File: src/rtl/imem_boot_loader_pkg.sv
// Shared constants and state encoding for the instruction-memory boot loader.
package imem_boot_loader_pkg;

  localparam int unsigned ADDR_W  = 4;
  localparam int unsigned DEPTH   = 1 << ADDR_W;
  localparam int unsigned INSTR_W = 16;
  localparam int unsigned BYTE_W  = 8;
  localparam int unsigned CNT_W   = $clog2(DEPTH + 1);

  // Frame field order: each instruction arrives high byte first.
  localparam bit HI_FIRST = 1'b1;

  typedef enum logic [2:0] {
    ST_CNT  = 3'd0,
    ST_HI   = 3'd1,
    ST_LO   = 3'd2,
    ST_CHK  = 3'd3,
    ST_DONE = 3'd4,
    ST_ERR  = 3'd5
  } state_e;

  function automatic logic count_ok(input logic [BYTE_W-1:0] n);
    return (n != '0) && (n <= BYTE_W'(DEPTH));
  endfunction

endpackage

File: src/rtl/imem_boot_loader_if.sv
// Byte-stream input, instruction-memory write port and core-control status of the loader.
interface imem_boot_loader_if;
  import imem_boot_loader_pkg::*;

  logic                byte_valid;
  logic [BYTE_W-1:0]   byte_data;
  logic                byte_ready;
  logic                restart;
  logic                imem_we;
  logic [ADDR_W-1:0]   imem_addr;
  logic [INSTR_W-1:0]  imem_wdata;
  logic                cpu_hold;
  logic                load_done;
  logic                load_error;

  modport master (
    output byte_valid, byte_data, restart,
    input  byte_ready, imem_we, imem_addr, imem_wdata, cpu_hold, load_done, load_error
  );

  modport slave (
    input  byte_valid, byte_data, restart,
    output byte_ready, imem_we, imem_addr, imem_wdata, cpu_hold, load_done, load_error
  );

endinterface

File: src/rtl/imem_boot_loader_stream_byte_pair.sv
// Pairs stream bytes into instruction words with a registered one-cycle word_valid,
// and keeps the running XOR of every instruction byte.
module imem_boot_loader_stream_byte_pair
  import imem_boot_loader_pkg::*;
(
  input  logic               clk,
  input  logic               rst,
  input  logic               clr_i,
  input  logic               hi_en_i,
  input  logic               lo_en_i,
  input  logic [BYTE_W-1:0]  byte_i,
  output logic [INSTR_W-1:0] word_o,
  output logic               word_valid_o,
  output logic [BYTE_W-1:0]  csum_o
);

  logic [BYTE_W-1:0]  hi_q, hi_d;
  logic [BYTE_W-1:0]  csum_q, csum_d;
  logic [INSTR_W-1:0] word_q, word_d;
  logic               wv_q, wv_d;

  always_comb begin
    hi_d   = hi_q;
    csum_d = csum_q;
    word_d = word_q;
    wv_d   = 1'b0;
    if (clr_i) begin
      csum_d = '0;
    end
    if (hi_en_i) begin
      hi_d   = byte_i;
      csum_d = csum_q ^ byte_i;
    end
    if (lo_en_i) begin
      word_d = HI_FIRST ? {hi_q, byte_i} : {byte_i, hi_q};
      wv_d   = 1'b1;
      csum_d = csum_q ^ byte_i;
    end
  end

  always_ff @(posedge clk) begin
    if (rst) begin
      hi_q   <= '0;
      csum_q <= '0;
      word_q <= '0;
      wv_q   <= 1'b0;
    end else begin
      hi_q   <= hi_d;
      csum_q <= csum_d;
      word_q <= word_d;
      wv_q   <= wv_d;
    end
  end

  assign word_o       = word_q;
  assign word_valid_o = wv_q;
  assign csum_o       = csum_q;

endmodule

File: src/rtl/imem_boot_loader.sv
// Loads a counted, checksummed byte-stream program into instruction memory and
// holds the core in reset until a complete, verified program is present.
module imem_boot_loader
  import imem_boot_loader_pkg::*;
(
  input  logic                 clk,
  input  logic                 rst,
  imem_boot_loader_if.slave    bus
);

  state_e             state_q, state_d;
  logic [CNT_W-1:0]   rem_q, rem_d;
  logic [ADDR_W-1:0]  addr_q, addr_d;
  logic               ready_q, ready_d;
  logic               hold_q, hold_d;
  logic               done_q, done_d;
  logic               err_q, err_d;

  logic               accept_c;
  logic               clr_c;
  logic               hi_en_c;
  logic               lo_en_c;
  logic [INSTR_W-1:0] word;
  logic               word_valid;
  logic [BYTE_W-1:0]  csum;

  imem_boot_loader_stream_byte_pair u_pair (
    .clk          (clk),
    .rst          (rst),
    .clr_i        (clr_c),
    .hi_en_i      (hi_en_c),
    .lo_en_i      (lo_en_c),
    .byte_i       (bus.byte_data),
    .word_o       (word),
    .word_valid_o (word_valid),
    .csum_o       (csum)
  );

  assign accept_c = bus.byte_valid && ready_q;

  always_comb begin
    state_d = state_q;
    rem_d   = rem_q;
    addr_d  = addr_q;
    clr_c   = 1'b0;
    hi_en_c = 1'b0;
    lo_en_c = 1'b0;

    // Address advances once the write it labelled has been presented.
    if (word_valid) begin
      addr_d = addr_q + ADDR_W'(1);
    end

    case (state_q)
      ST_CNT: begin
        if (accept_c) begin
          if (count_ok(bus.byte_data)) begin
            rem_d   = CNT_W'(bus.byte_data);
            addr_d  = '0;
            clr_c   = 1'b1;
            state_d = ST_HI;
          end else begin
            state_d = ST_ERR;
          end
        end
      end
      ST_HI: begin
        if (accept_c) begin
          hi_en_c = 1'b1;
          state_d = ST_LO;
        end
      end
      ST_LO: begin
        if (accept_c) begin
          lo_en_c = 1'b1;
          rem_d   = rem_q - CNT_W'(1);
          state_d = (rem_q == CNT_W'(1)) ? ST_CHK : ST_HI;
        end
      end
      ST_CHK: begin
        if (accept_c) begin
          state_d = (bus.byte_data == csum) ? ST_DONE : ST_ERR;
        end
      end
      ST_DONE, ST_ERR: begin
        if (bus.restart) begin
          state_d = ST_CNT;
        end
      end
      default: state_d = ST_CNT;
    endcase

    ready_d = (state_d != ST_DONE) && (state_d != ST_ERR);
    hold_d  = (state_d != ST_DONE);
    done_d  = (state_d == ST_DONE);
    err_d   = (state_d == ST_ERR);
  end

  always_ff @(posedge clk) begin
    if (rst) begin
      state_q <= ST_CNT;
      rem_q   <= '0;
      addr_q  <= '0;
      ready_q <= 1'b1;
      hold_q  <= 1'b1;
      done_q  <= 1'b0;
      err_q   <= 1'b0;
    end else begin
      state_q <= state_d;
      rem_q   <= rem_d;
      addr_q  <= addr_d;
      ready_q <= ready_d;
      hold_q  <= hold_d;
      done_q  <= done_d;
      err_q   <= err_d;
    end
  end

  assign bus.byte_ready = ready_q;
  assign bus.imem_we    = word_valid;
  assign bus.imem_addr  = addr_q;
  assign bus.imem_wdata = word;
  assign bus.cpu_hold   = hold_q;
  assign bus.load_done  = done_q;
  assign bus.load_error = err_q;

endmodule

File: src/flat_wrapper.sv
// flat-port wrapper written by rule: the top's interface ports become plain ports
module imem_boot_loader_flat import imem_boot_loader_pkg::*;
  (clk, rst, bus_byte_valid, bus_byte_data, bus_restart, bus_byte_ready, bus_imem_we, bus_imem_addr, bus_imem_wdata, bus_cpu_hold, bus_load_done, bus_load_error);
  imem_boot_loader_if bus_i ();
  input  logic clk;
  input  logic rst;
  input wire logic [$bits(bus_i.byte_valid)-1:0] bus_byte_valid;
  input wire logic [$bits(bus_i.byte_data)-1:0] bus_byte_data;
  input wire logic [$bits(bus_i.restart)-1:0] bus_restart;
  output wire logic [$bits(bus_i.byte_ready)-1:0] bus_byte_ready;
  output wire logic [$bits(bus_i.imem_we)-1:0] bus_imem_we;
  output wire logic [$bits(bus_i.imem_addr)-1:0] bus_imem_addr;
  output wire logic [$bits(bus_i.imem_wdata)-1:0] bus_imem_wdata;
  output wire logic [$bits(bus_i.cpu_hold)-1:0] bus_cpu_hold;
  output wire logic [$bits(bus_i.load_done)-1:0] bus_load_done;
  output wire logic [$bits(bus_i.load_error)-1:0] bus_load_error;
  assign bus_i.byte_valid = bus_byte_valid;
  assign bus_i.byte_data = bus_byte_data;
  assign bus_i.restart = bus_restart;
  assign bus_byte_ready = bus_i.byte_ready;
  assign bus_imem_we = bus_i.imem_we;
  assign bus_imem_addr = bus_i.imem_addr;
  assign bus_imem_wdata = bus_i.imem_wdata;
  assign bus_cpu_hold = bus_i.cpu_hold;
  assign bus_load_done = bus_i.load_done;
  assign bus_load_error = bus_i.load_error;
  imem_boot_loader u_core (.clk(clk), .rst(rst), .bus(bus_i));
endmodule
File: config.mk
export PLATFORM = asap7
export DESIGN_NAME = imem_boot_loader_flat
export DESIGN_NICKNAME = d
export VERILOG_FILES = /design/src/rtl/imem_boot_loader_pkg.sv /design/src/rtl/imem_boot_loader_if.sv /design/src/rtl/imem_boot_loader_stream_byte_pair.sv /design/src/rtl/imem_boot_loader.sv /design/src/flat_wrapper.sv
export SDC_FILE = /design/constraint.sdc
export NUM_CORES = 1
export LEC_CHECK = 0
export BUFFER_PORTS_ARGS = -buffer_cell BUFx4_ASAP7_75t_R
export CAP_MARGIN = 20
export CELL_PAD_IN_SITES_DETAIL_PLACEMENT = 1
export CELL_PAD_IN_SITES_GLOBAL_PLACEMENT = 2
export CORE_MARGIN = 0.5
export CORE_UTILIZATION = 41
export CORNER = BC
export CTS_CLUSTER_SIZE = 8
export DETAILED_ROUTE_END_ITERATION = 12
export PLACE_DENSITY = 0.94
export SYNTH_ARGS = -nofsm -noshare
export SYNTH_HDL_FRONTEND = slang
export SYNTH_SLANG_ARGS = --single-unit
export TNS_END_PERCENT = 20
File: constraint.sdc
# times in ps, capacitances in fF
create_clock -name clk -period 320 [get_ports clk]
set_input_delay 64 -clock clk [delete_from_list [all_inputs] [get_ports clk]]
set_output_delay 64 -clock clk [all_outputs]
set_load 2 [all_outputs]
# == After elaboration in Yosys (flattened, before gate mapping) ==
# Index checks and enable logic that the tools add are counted.
# word_totals
ff_bits,49
output_inout_bits,25
# op_classes
magnitude_cmp,1
n_mux,27
reduce_logical,9
bitwise_logic,1
add_sub_neg,2
eq_ne,14
# ops
op,count
two-way mux 8 bit,3
two-way mux 3 bit,6
two-way mux 4 bit,4
two-way mux 5 bit,3
one-hot mux 3 bit (5 select lines),1
== test 3 bit (second input constant),4
one-hot mux 5 bit (2 select lines),1
== test 8 bit,1
less-or-equal comparator 8 x 5 -> 1 bit (second input constant),1
two-way mux 1 bit,8
nonzero test 8 bit,1
XOR 8 bit,1
== test 3 x 2 -> 1 bit (second input constant),2
inequality test 2 x 1 -> 1 bit (second input constant),3
inequality test 3 bit (second input constant),2
== test 5 x 1 -> 1 bit (second input constant),1
subtractor 5 x 1 -> 5 bit (second input constant),1
adder 4 x 1 -> 4 bit (second input constant),1
AND reduction 4 bit,1
== test 3 x 1 -> 1 bit (second input constant),1
logical AND 1 bit,3
logical NOT 3 bit,1
nonzero test 3 bit,1
two-way mux 2 bit,1
other kinds (2),2

# == Depth between registers and ports, before layout ==
# Gate-level depths: netlist (run 1).
# depth
ltp_word,8
mapped_depth,8

# == Hierarchy ==
# A second synthesis (run 1) with hierarchy kept.
# hier_totals
hier_cells,275
hier_area_um2,35.444
# modules_own_cells
mod,area_per_inst_um2,cells_each,instances
imem_boot_loader_stream_byte_pair,20.252,152,1
imem_boot_loader,15.192,123,1

# == Least setup slack after synthesis (run 1) ==
# No wires, ideal clock.
# synth_path
path_kind,input to register
from,in bus_byte_data[2]
to,reg u_core.rem_q[4]
required_ps,304.8
setup_time_ps,15.2
path_stages,6
setup_slack_ps,97.9
arrival_time_ps,206.9
path_buffers,1
path_cell_list,BUFx6f > OR4x1 > OR5x1 > AO31x2 > OAI21x1 > AND3x2
# synth_between
elab_chain_cells,4
# synth_rtl
item,line,source
start: declaration,flat_wrapper.sv:8,input wire logic [$bits(bus_i.byte_data)-1:0] bus_byte_data;
less-or-equal comparator 8 x 5 -> 1 bit or nonzero test 8 bit (tied branches),imem_boot_loader_pkg.sv:23,return (n != '0) && (n <= BYTE_W'(DEPTH));
logical AND 1 bit (*),imem_boot_loader_pkg.sv:23,
inequality test 2 x 1 -> 1 bit (no line) (*),-,
AND reduction 4 bit (no line) (*),-,
end signal: assignment,imem_boot_loader.sv:110,rem_q <= rem_d;
end: declaration,imem_boot_loader.sv:12,"logic [CNT_W-1:0] rem_q, rem_d;"
# Mark *: on every way between the ends. The rest lies on a longest branch, timed or not.
# A chain may end at the register's enable or synchronous reset.

# == Final worst setup path (run 1) ==
# layout_path
from,reg u_core.state_q[1]
to,"reg u_core.u_pair.csum_q[5], in the netlist u_core.u_pair.csum_o[5]"
# layout_between
elab_chain_cells,4
# layout_rtl
item,line,source
start: declaration,imem_boot_loader.sv:11,"state_e state_q, state_d;"
start signal: assignment,imem_boot_loader.sv:109,state_q <= state_d;
== test 3 x 1 -> 1 bit,imem_boot_loader.sv:54,case (state_q)
two-way mux 1 bit,imem_boot_loader.sv:54,
two-way mux 8 bit,imem_boot_loader_stream_byte_pair.sv:30,if (hi_en_i) begin
two-way mux 8 bit,imem_boot_loader_stream_byte_pair.sv:34,if (lo_en_i) begin
end signal: assignment,imem_boot_loader_stream_byte_pair.sv:49,csum_q <= csum_d;
end: declaration,imem_boot_loader_stream_byte_pair.sv:18,"logic [BYTE_W-1:0] csum_q, csum_d;"
# Several ways; a longest one is shown, not always the timed one.

==> results of run 1 <==
==> sequential cells by signal (all words and copies together), names as in the netlist, 3 cells and up <==
| signal | count |
|---|---|
| u_core.u_pair.word_o | 16 |
| u_core.u_pair.csum_o | 8 |
| u_core.u_pair.hi_q | 8 |
| u_core.rem_q | 5 |
| u_core.bus.imem_addr | 4 |
| u_core.state_q | 3 |
==> per-stage QoR <==
stage | worst slack (ps) | total power, mW | instance area (um^2) | cells | utilization (%)
after floorplan | 97.86 | 0.3760 | 35.78 | 274 | -
after global placement | 82.81 | 0.3901 | 39.69 | 361 | 46.55
after detailed placement | 80.35 | 0.3912 | 39.69 | 361 | 46.55
after CTS | 109.3 | 0.5296 | 40.63 | 369 | 47.66
after global routing | 99.35 | 0.5406 | 40.63 | 369 | 47.66
final | 105.3 | 0.5282 | 40.63 | 369 | 47.66
==> power breakdown <==
group          switching [mW]  internal (mW)  total, mW
Sequential             0.0137          0.254      0.268
Combinational          0.0576         0.0565      0.114
Clock                  0.0752         0.0710      0.146
Total                   0.146          0.382      0.528
==> worst max-delay path, stage by stage, from the launching register on <==
cell	delay, ps
DFFHQNx1	77
INVx1	30
OR5x1	39
AO21x2	26
NAND2x2	20
AOI211x1	17
==> final cells by class <==
type / instances / area [um^2]
Inverter: 52 / 2.362
Fill cell: 562 / 44.63
Tap cell: 68 / 1.983
Timing Repair Buffer: 37 / 3.762
Sequential cell: 49 / 14.29
Multi-Input combinational cell: 155 / 17.29
Clock buffer: 8 / 0.9477
==> cell families after synthesis <==
logic type,count (synthesis),share of synthesized area (%)
AO/OA/AOI/OAI,72,23.72
buffers and inverters,70,11.74
AND/OR/NAND/NOR,71,19.23
flip-flops,49,39.93
XOR/XNOR,12,5.379
==> cells in the mapped netlist (2+ instances only) <==
cell type	number	area share, %
OR5x1	3	0.98
OR2x2	2	0.49
NOR2x1	7	1.7
XNOR2x2	11	4.9
AOI211x1	8	3.9
OA211x2	24	7.8
OR3x1	10	2.4
AOI21x1	7	2.3
AND4x2	2	0.65
AND4x1	4	1.1
AO21x1	10	2.4
INVx1	50	6.1
OR4x1	4	1.1
DFFHQNx1	49	40
AND5x1	4	1.3
AND3x1	4	0.98
OR3x4	2	0.73
BUFx2	10	2.0
NAND2x1	21	5.1
AND2x2	4	0.98
OA21x2	19	5.4
BUFx6f	7	2.9
==> per-layer routing <==
metal	up-vias	routed length (um)	global-route usage (%)
M4	26	39	2.099
M1	969	-	-
M2	1284	261	17.62
M5	0	16	2.023
M3	94	316	15.31
M6	0	0	0
M7	-	0	0
==> worst max-delay path by stage <==
| stage | endpoint | slack [ps] | cells past startpoint |
|---|---|---|---|
| 2_1_floorplan | u_core.rem_q[4]$_SDFFE_PP0P_ | 98 | 6 |
| 3_3_place_gp | u_core.rem_q[4]$_SDFFE_PP0P_ | 83 | 6 |
| 3_5_place_dp | u_core.rem_q[4]$_SDFFE_PP0P_ | 80 | 6 |
| 4_1_cts | u_core.u_pair.csum_o[5]$_SDFFE_PP0P_ | 109 | 5 |
| 5_1_grt | u_core.u_pair.csum_o[5]$_SDFFE_PP0P_ | 99 | 5 |
| 6_report | u_core.u_pair.csum_o[5]$_SDFFE_PP0P_ | 105 | 5 |
==> results.md, run 1 <==
* Synthesized area per cell at 0.1306 um^2
* Die height at 10.34 um
* Crit path launch: u_core.state_q[1]$_SDFF_PP0_
* Crit Path Class: reg -> reg
* CTS tree: built
* Max Cap Viol at 0
* Register area share after synthesis at 39.93%
* Starting Density at 41.96%
* Hold Fails Final Rpt at 0
* Die area at 106.9 um^2
* CTS H-tree lvls at 2
* Status: finished clean
* GRT Residual Overflow at 0
* Hold Buf Count CTS at 0
* Number of global-route vias before repair at 2273
* Worst hold slack at 36.96 ps
* Critical Path Source Type: register
* Clk root buf: BUFx2
* Skew final at 4.006 ps
* Clk pin slew, worst setup/hold paths at 33 ps
* Worst Max-Slew Pin Slew at 105.7 ps
* Core Region at 85.26 um^2
* Top_reg_cell synth: DFFHQNx1
* Worst EP arrival at 254 ps
* Final period util at 67.11%
* Via count at 2373
* Layout area overhead at 13.57%
* Leakage power at 26.35 nW
* Final Max Slew Viols at 0
* Critical path required time at 359 ps
* Reg-to-reg slack, setup at 105 ps
* Fin nets at 312
* TNS Setup at 0 ps
* Netlist Area Pre-Place at 35.78 um^2
* Worst min-delay path endpoint: u_core.u_pair.csum_o[3]$_SDFFE_PP0P_
* Post-CTS Resized at 0
* First-pass GRT wire length at 1057 um
* Hold path cells at 2
* Hold WC Path Type: in -> reg
* Slew HR at 66.96%
* RR Startpoint: u_core.state_q[1]$_SDFF_PP0_
* Drt via density at 6.431
* Commonest non-fill, non-tap cell in the layout: INVx1
* RSZ-0062 raised after global routing: no
* Worst Hold Launch: rst
* DR pass1 iterations at 4
* Largest net degree at the start of global routing at 37
* Worst reg2reg endpoint: u_core.u_pair.csum_o[5]$_SDFFE_PP0P_
* Die width at 10.34 um
* Post-CTS setup buffer count at 0
* Drt drc at 0
* Final setup violation count at 0
* Number of port buffers at 36
* Share of layout cells above drive strength 1 at 38.87%
* Unique masters post-synth at 34
* Warnings from Yosys at 1
* Critical path fanouts, max at 16
* Longest Clk Path Bufs at 2
* Num CTS Buffers at 5
* IO Pins at 37
* Post-synth net total at 286
* GRT Overall Usage at 7.623%
* PwrDens at 13000 nW/um^2
* Final GP Congestion at 0.5538
* Post-synth ARST share at 0%
* Worst skew pair latency at 42 ps
* Antenna diode count at 0
* Post-Synthesis Cells at 274
* Wire per inst at 1.715 um
* Shortest period the worst path allows at 214.7 ps
* Worst-case reg-to-reg path depth at 5
* Commonest cells after routing, fill and taps aside: INVx1 (50), DFFHQNx1 (49), BUFx4 (36)
* Clock sinks at 49
* Drt total wl at 633 um
* Max VDD drop at 3015 uV
* DR iter-0 viols at 42
* Final ANT Viol Nets at 0
* Peak Freq at 4657 MHz
* Rows at 34
* #FFs+latches synth at 49
* CP Capture Type: register
* Hpwl dp at 466.3 um
Note: power is estimated with default switching activity, not from simulation.
==> inputs of run 2 (changes only) <==
ABC_AREA = 1   (was not set)
CORE_UTILIZATION = 37   (was 41)
PLACE_DENSITY = 0.87   (was 0.94)
clock period = 205 ps   (was 320 ps; I/O delays follow)
==> results.md, run 2 <==
* Status: finished clean
* Final period util at 89.56%
* Commonest cells after routing, fill and taps aside: INVx1 (50), DFFHQNx1 (49), NAND2x1 (37)
* GRT Residual Overflow at 0
* Final GP Congestion at 0.5055
* Leakage power at 26.77 nW
* Top-area cell type share of the netlist area at 40.75%
* Hpwl dp at 460.6 um
* Hold path cells at 2
* Crit-path cells: NAND2x1, OAI22x1, AOI21x1, NAND2x1, AOI21x1
* Most frequent cell after synthesis: INVx1
* Post-synth ARST share at 0%
* Wire per inst at 1.568 um
* Register area share after synthesis at 40.75%
* Longest Clk Path Bufs at 2
* Top cells by area, synth: DFFHQNx1 (41%), NAND2x1 (9.2%), AOI21x1 (8.6%), INVx1 (6.2%), NOR2x1 (5.7%)
* Filler Cells Inserted at 619
* Clk root buf: BUFx2
* Sw power at 0.2150 mW
* PwrDens at 17600 nW/um^2
* Critical path fanouts, max at 8
* Skew final at 4.078 ps
* Die width at 10.73 um
* CTS tree: built
* Die area at 115.2 um^2
* Worst-case reg-to-reg path depth at 5
* Int Pwr at 0.5133 mW
* Post-CTS Resized at 0
* Share of layout cells above drive strength 1 at 30.84%
* Warnings from Yosys at 1
* Critical Path Source Type: register
* Clock sinks at 49
* Layout area overhead at 18.05%
* M4 wire len at 34 um
* Sw Share at 29.52%
* Largest register FFs at 16
* Seq pwr share at 55.1%
* Post-synth top cells: INVx1 (50), DFFHQNx1 (49), NAND2x1 (37), AOI21x1 (26), NOR2x1 (23)
* Worst Max-Slew Pin Slew at 67.54 ps
* Slew HR at 78.89%
* Largest net degree at the start of global routing at 27
* Number of port buffers at 36
* Via count at 2280
* Num CTS Buffers at 5
* Antenna diode count at 0
* Critical path required time at 236 ps
* Area of the multi-input gates at 17.63 um^2
* Worst skew pair latency at 42 ps
* Max Cap Viol at 0
* Drt drc at 0
* Crit Path Class: reg -> reg
* #FFs+latches synth at 49
* IO Pins at 37
* Fin nets at 332
* Die height at 10.73 um
* DR iter-0 viols at 31
* Commonest non-fill, non-tap cell in the layout: INVx1
* Clk pin slew, worst setup/hold paths at 32 ps
* RSZ-0062 raised after global routing: no
* Final setup violation count at 0
* Fin util at 45.32%
* Worst EP arrival at 214 ps
* Highest-delay cell along the critical path: DFFHQNx1
* Final Max Slew Viols at 0
* Hold WC Path Type: in -> reg
* Delay of the slowest critical-path stage at 67 ps
* Final ANT Viol Nets at 0
* Core Region at 91.34 um^2
* Synthesized area per cell at 0.1257 um^2
* M2 Wirelength at 270 um
* Drt via density at 5.831
* Top_reg_cell synth: DFFHQNx1
* Drt total wl at 613 um
* Peak Freq at 5447 MHz
* Post-Synthesis Cells at 279
* Hold Fails Final Rpt at 0
* WL M3 at 295 um
* Starting Density at 38.39%
* CP Capture Type: register
* Combinational share of power at 21.5%
* Rows at 35
* Post-CTS setup buffer count at 0
* Max VDD drop at 3667 uV
* Number of global-route vias before repair at 2235
* Sequential cell area at 14.29 um^2
* First-pass GRT wire length at 1014 um
* TNS Setup at 0 ps
* CTS H-tree lvls at 2
* GRT Overall Usage at 7.074%
* Power share of the clock group at 23.3%
* DR pass1 iterations at 2
* Hold Buf Count CTS at 0
* Unique masters post-synth at 28
* Shortest period the worst path allows at 183.6 ps
* Post-synth net total at 291
* Netlist Area Pre-Place at 35.07 um^2
* Largest area contributor in the netlist: DFFHQNx1
-- run 2: through the flow --
step	hold slack, ps	cell area, um^2	power [mW]	std cells	worst slack (ps)
CTS	18.78	41.39	0.7340	391	19.96
global route	17.97	41.39	0.7486	391	14.60
global placement	35.74	40.77	0.5726	383	11.56
floorplan	34.31	35.06	0.5391	279	3.189
finish	20.35	41.39	0.7283	391	21.40
detailed placement	35.71	40.77	0.5741	383	8.847
-- run 2: logic make-up (layout without fill, tap and decap cells) --
logic type | count (synthesis) | after routing | share of synthesized area, %
AOI/OAI and AO/OA | 76 | 76 | 23.41
xor gates and xnor gates | 13 | 13 | 5.946
buffers and inverters | 61 | 103 | 8.981
DFF | 49 | 49 | 40.75
and+or+nand+nor | 80 | 80 | 20.91
-- run 2: power by group through the flow --
| stage | registers (mW) | logic (mW) | clock network, mW |
|---|---|---|---|
| after floorplan | 0.415 | 0.124 | 0 |
| after global placement | 0.416 | 0.157 | 0 |
| after detailed placement | 0.416 | 0.158 | 0 |
| after CTS | 0.402 | 0.158 | 0.174 |
| after global routing | 0.403 | 0.165 | 0.181 |
| final | 0.402 | 0.157 | 0.170 |
-- run 2: area by class of cell --
class                   instances  share of cell area (%)
clock buffers                   7                   1.339
repair buffers                 43                   10.64
well taps                      70                   4.931
inverters                      52                   5.812
flip-flops and latches         49                   34.52
multi-input cells             169                   42.59
clock inverters                 1                  0.1761
-- run 2: worst max-delay path, delay by kind of cell (launching register included) --
family / cells / cell delay, ps
DFF: 1 / 67
and+or+nand+nor: 2 / 41
AOI/OAI and AO/OA: 3 / 64
-- run 2: per-layer routing --
metal  share of wire, %  track usage, %  up-vias
M7                    0               0        -
M6                    0               0        0
M5                  2.0           1.822        0
M4                  5.5           1.760       22
M3                   48           14.49       77
M2                   44           16.30     1224
M1                    -               -      957
-- run 2: path summary, 6_finish.rpt --
kind / startpoint / end / slack (ps)
setup / recovery: u_core.state_q[1]$_SDFF_PP0_ / u_core.u_pair.csum_o[4]$_SDFFE_PP0P_ / 21
hold / removal: bus_byte_data[7] / u_core.u_pair.word_o[7]$_SDFFE_PP0P_ / 20
setup reg to reg: u_core.state_q[1]$_SDFF_PP0_ / u_core.u_pair.csum_o[4]$_SDFFE_PP0P_ / 21
hold reg to reg: u_core.u_pair.hi_q[4]$_SDFFE_PP0P_ / u_core.u_pair.hi_q[4]$_SDFFE_PP0P_ / 36
==> inputs of run 3 (changes only) <==
ABC_AREA = not set   (was 1)
CORE_UTILIZATION = 38   (was 37)
PLACE_DENSITY = 0.88   (was 0.87)
==> results.md, run 3 (synthesis results as in run 1) <==
* Status: finished clean
* Fin nets at 329
* Post-Place Cells at 380
* Drt drc at 0
* Final period util at 95.24%
* Number of port buffers at 36
* M4 wire len at 46 um
* M2 Wirelength at 282 um
* Rows at 35
* Power share of the clock group at 21.7%
* Worst skew pair latency at 41 ps
* Hold WC Path Type: in -> reg
* Commonest cells after routing, fill and taps aside: INVx1 (50), DFFHQNx1 (49), BUFx4 (36)
* Area of the multi-input gates at 17.35 um^2
* Core Region at 90.83 um^2
* Post-CTS Resized at 0
* Sequential cell area at 14.29 um^2
* Number of global-route vias before repair at 2340
* Seq pwr share at 53.1%
* DR pass1 iterations at 4
* Drt total wl at 672 um
* Critical path fanouts, max at 7
* Crit path launch: u_core.state_q[0]$_SDFF_PP0_
* CP Capture Type: register
* Placed Area at 41.29 um^2
* Longest Clk Path Bufs at 2
* CTS H-tree lvls at 2
* Via count at 2469
* Leakage power at 27.89 nW
* Filler Cells Inserted at 602
* Clk pin slew, worst setup/hold paths at 32 ps
* Layout area overhead at 17.32%
* Starting Density at 39.39%
* Critical Path Source Type: register
* Combinational share of power at 25.2%
* Share of layout cells above drive strength 1 at 42.45%
* Crit Path Class: reg -> reg
* Post-CTS setup buffer count at 0
* Critical path required time at 238 ps
* Hold Fails Final Rpt at 0
* Die height at 10.70 um
* Slew HR at 76.61%
* Commonest non-fill, non-tap cell in the layout: INVx1
* DR iter-0 viols at 70
* Largest net degree at the start of global routing at 26
* Wire per inst at 1.732 um
* Max Cap Viol at 0
* Shortest period the worst path allows at 195.2 ps
* Worst Hold Launch: rst
* Hold Buf Count CTS at 0
* Num CTS Buffers at 5
* Drt via density at 6.363
* Clock sinks at 49
* Die area at 114.6 um^2
* RSZ-0062 raised after global routing: no
* Skew final at 3.383 ps
* Worst EP arrival at 229 ps
* First-pass GRT wire length at 1099 um
* Sw Share at 29.72%
* PwrDens at 18680 nW/um^2
* CTS tree: built
* GRT Overall Usage at 7.666%
* Sw power at 0.2331 mW
* Final ANT Viol Nets at 0
* Hpwl dp at 508.9 um
* Peak Freq at 5122 MHz
* Fin cells at 388
* Die width at 10.70 um
* Tot Pwr at 0.7842 mW
* Final Max Slew Viols at 0
* GRT Residual Overflow at 0
* IO Pins at 37
* Largest register FFs at 16
* Antenna diode count at 0
* Final setup violation count at 0
* Max VDD drop at 5350 uV
* Final instance area at 41.98 um^2
* Clk root buf: BUFx2
* Worst Max-Slew Pin Slew at 74.86 ps
* RR Startpoint: u_core.state_q[0]$_SDFF_PP0_
* Int Pwr at 0.5511 mW
* WL M3 at 322 um
* Final GP Congestion at 0.5591
-- run 3: through the flow --
step / setup WS (ps) / utilization [%] / TNS (ps) / hold WS, ps
after global routing: 3.644 / 46.21 / 0 / 14.03
after global placement: -3.256 / 45.46 / -3.256 / 48.03
final: 9.768 / 46.21 / 0 / 15.05
after floorplan: 5.864 / - / 0 / 45.43
after CTS: 6.368 / 46.15 / 0 / 14.23
after detailed placement: -4.603 / 45.46 / -8.241 / 48.04
-- run 3: power by group through the flow --
stage	clock network [mW]	logic, mW	registers [mW]
floorplan	0	0.161	0.426
global placement	0	0.195	0.430
detailed placement	0	0.197	0.430
CTS	0.174	0.198	0.416
global route	0.183	0.207	0.418
finish	0.170	0.198	0.416
-- run 3: final cells by class --
cell class	instances	share of cell area, %
Clock buffer	7	1.320
Clock inverter	1	0.1737
Inverter	52	5.627
Multi-Input combinational cell	155	41.33
Sequential cell	49	34.04
Tap cell	70	4.863
Timing Repair Buffer	54	12.64
-- run 3: worst paths after layout --
check,end,slack [ps],depth (start not counted)
min reg2reg,u_core.rem_q[4]$_SDFFE_PP0P_,49,2
min,u_core.u_pair.csum_o[2]$_SDFFE_PP0P_,15,2
max,u_core.rem_q[4]$_SDFFE_PP0P_,10,6
max reg2reg,u_core.rem_q[4]$_SDFFE_PP0P_,10,6
-- run 3: worst max-delay path: stages (launching register included) --
cell	delay, ps
DFFHQNx1	53
INVx1	25
OR3x1	41
BUFx3	25
AOI21x1	9
OR3x1	14
AND3x2	20
-- run 3: layer usage --
layer  part of all wire, %  up-vias  GRT usage [%]
M1                       -     1003              -
M2                      42     1349          18.18
M3                      48       92          14.90
M4                     6.8       25          2.022
M5                     3.0        0          2.246
M6                       0        0              0
M7                       0        -              0
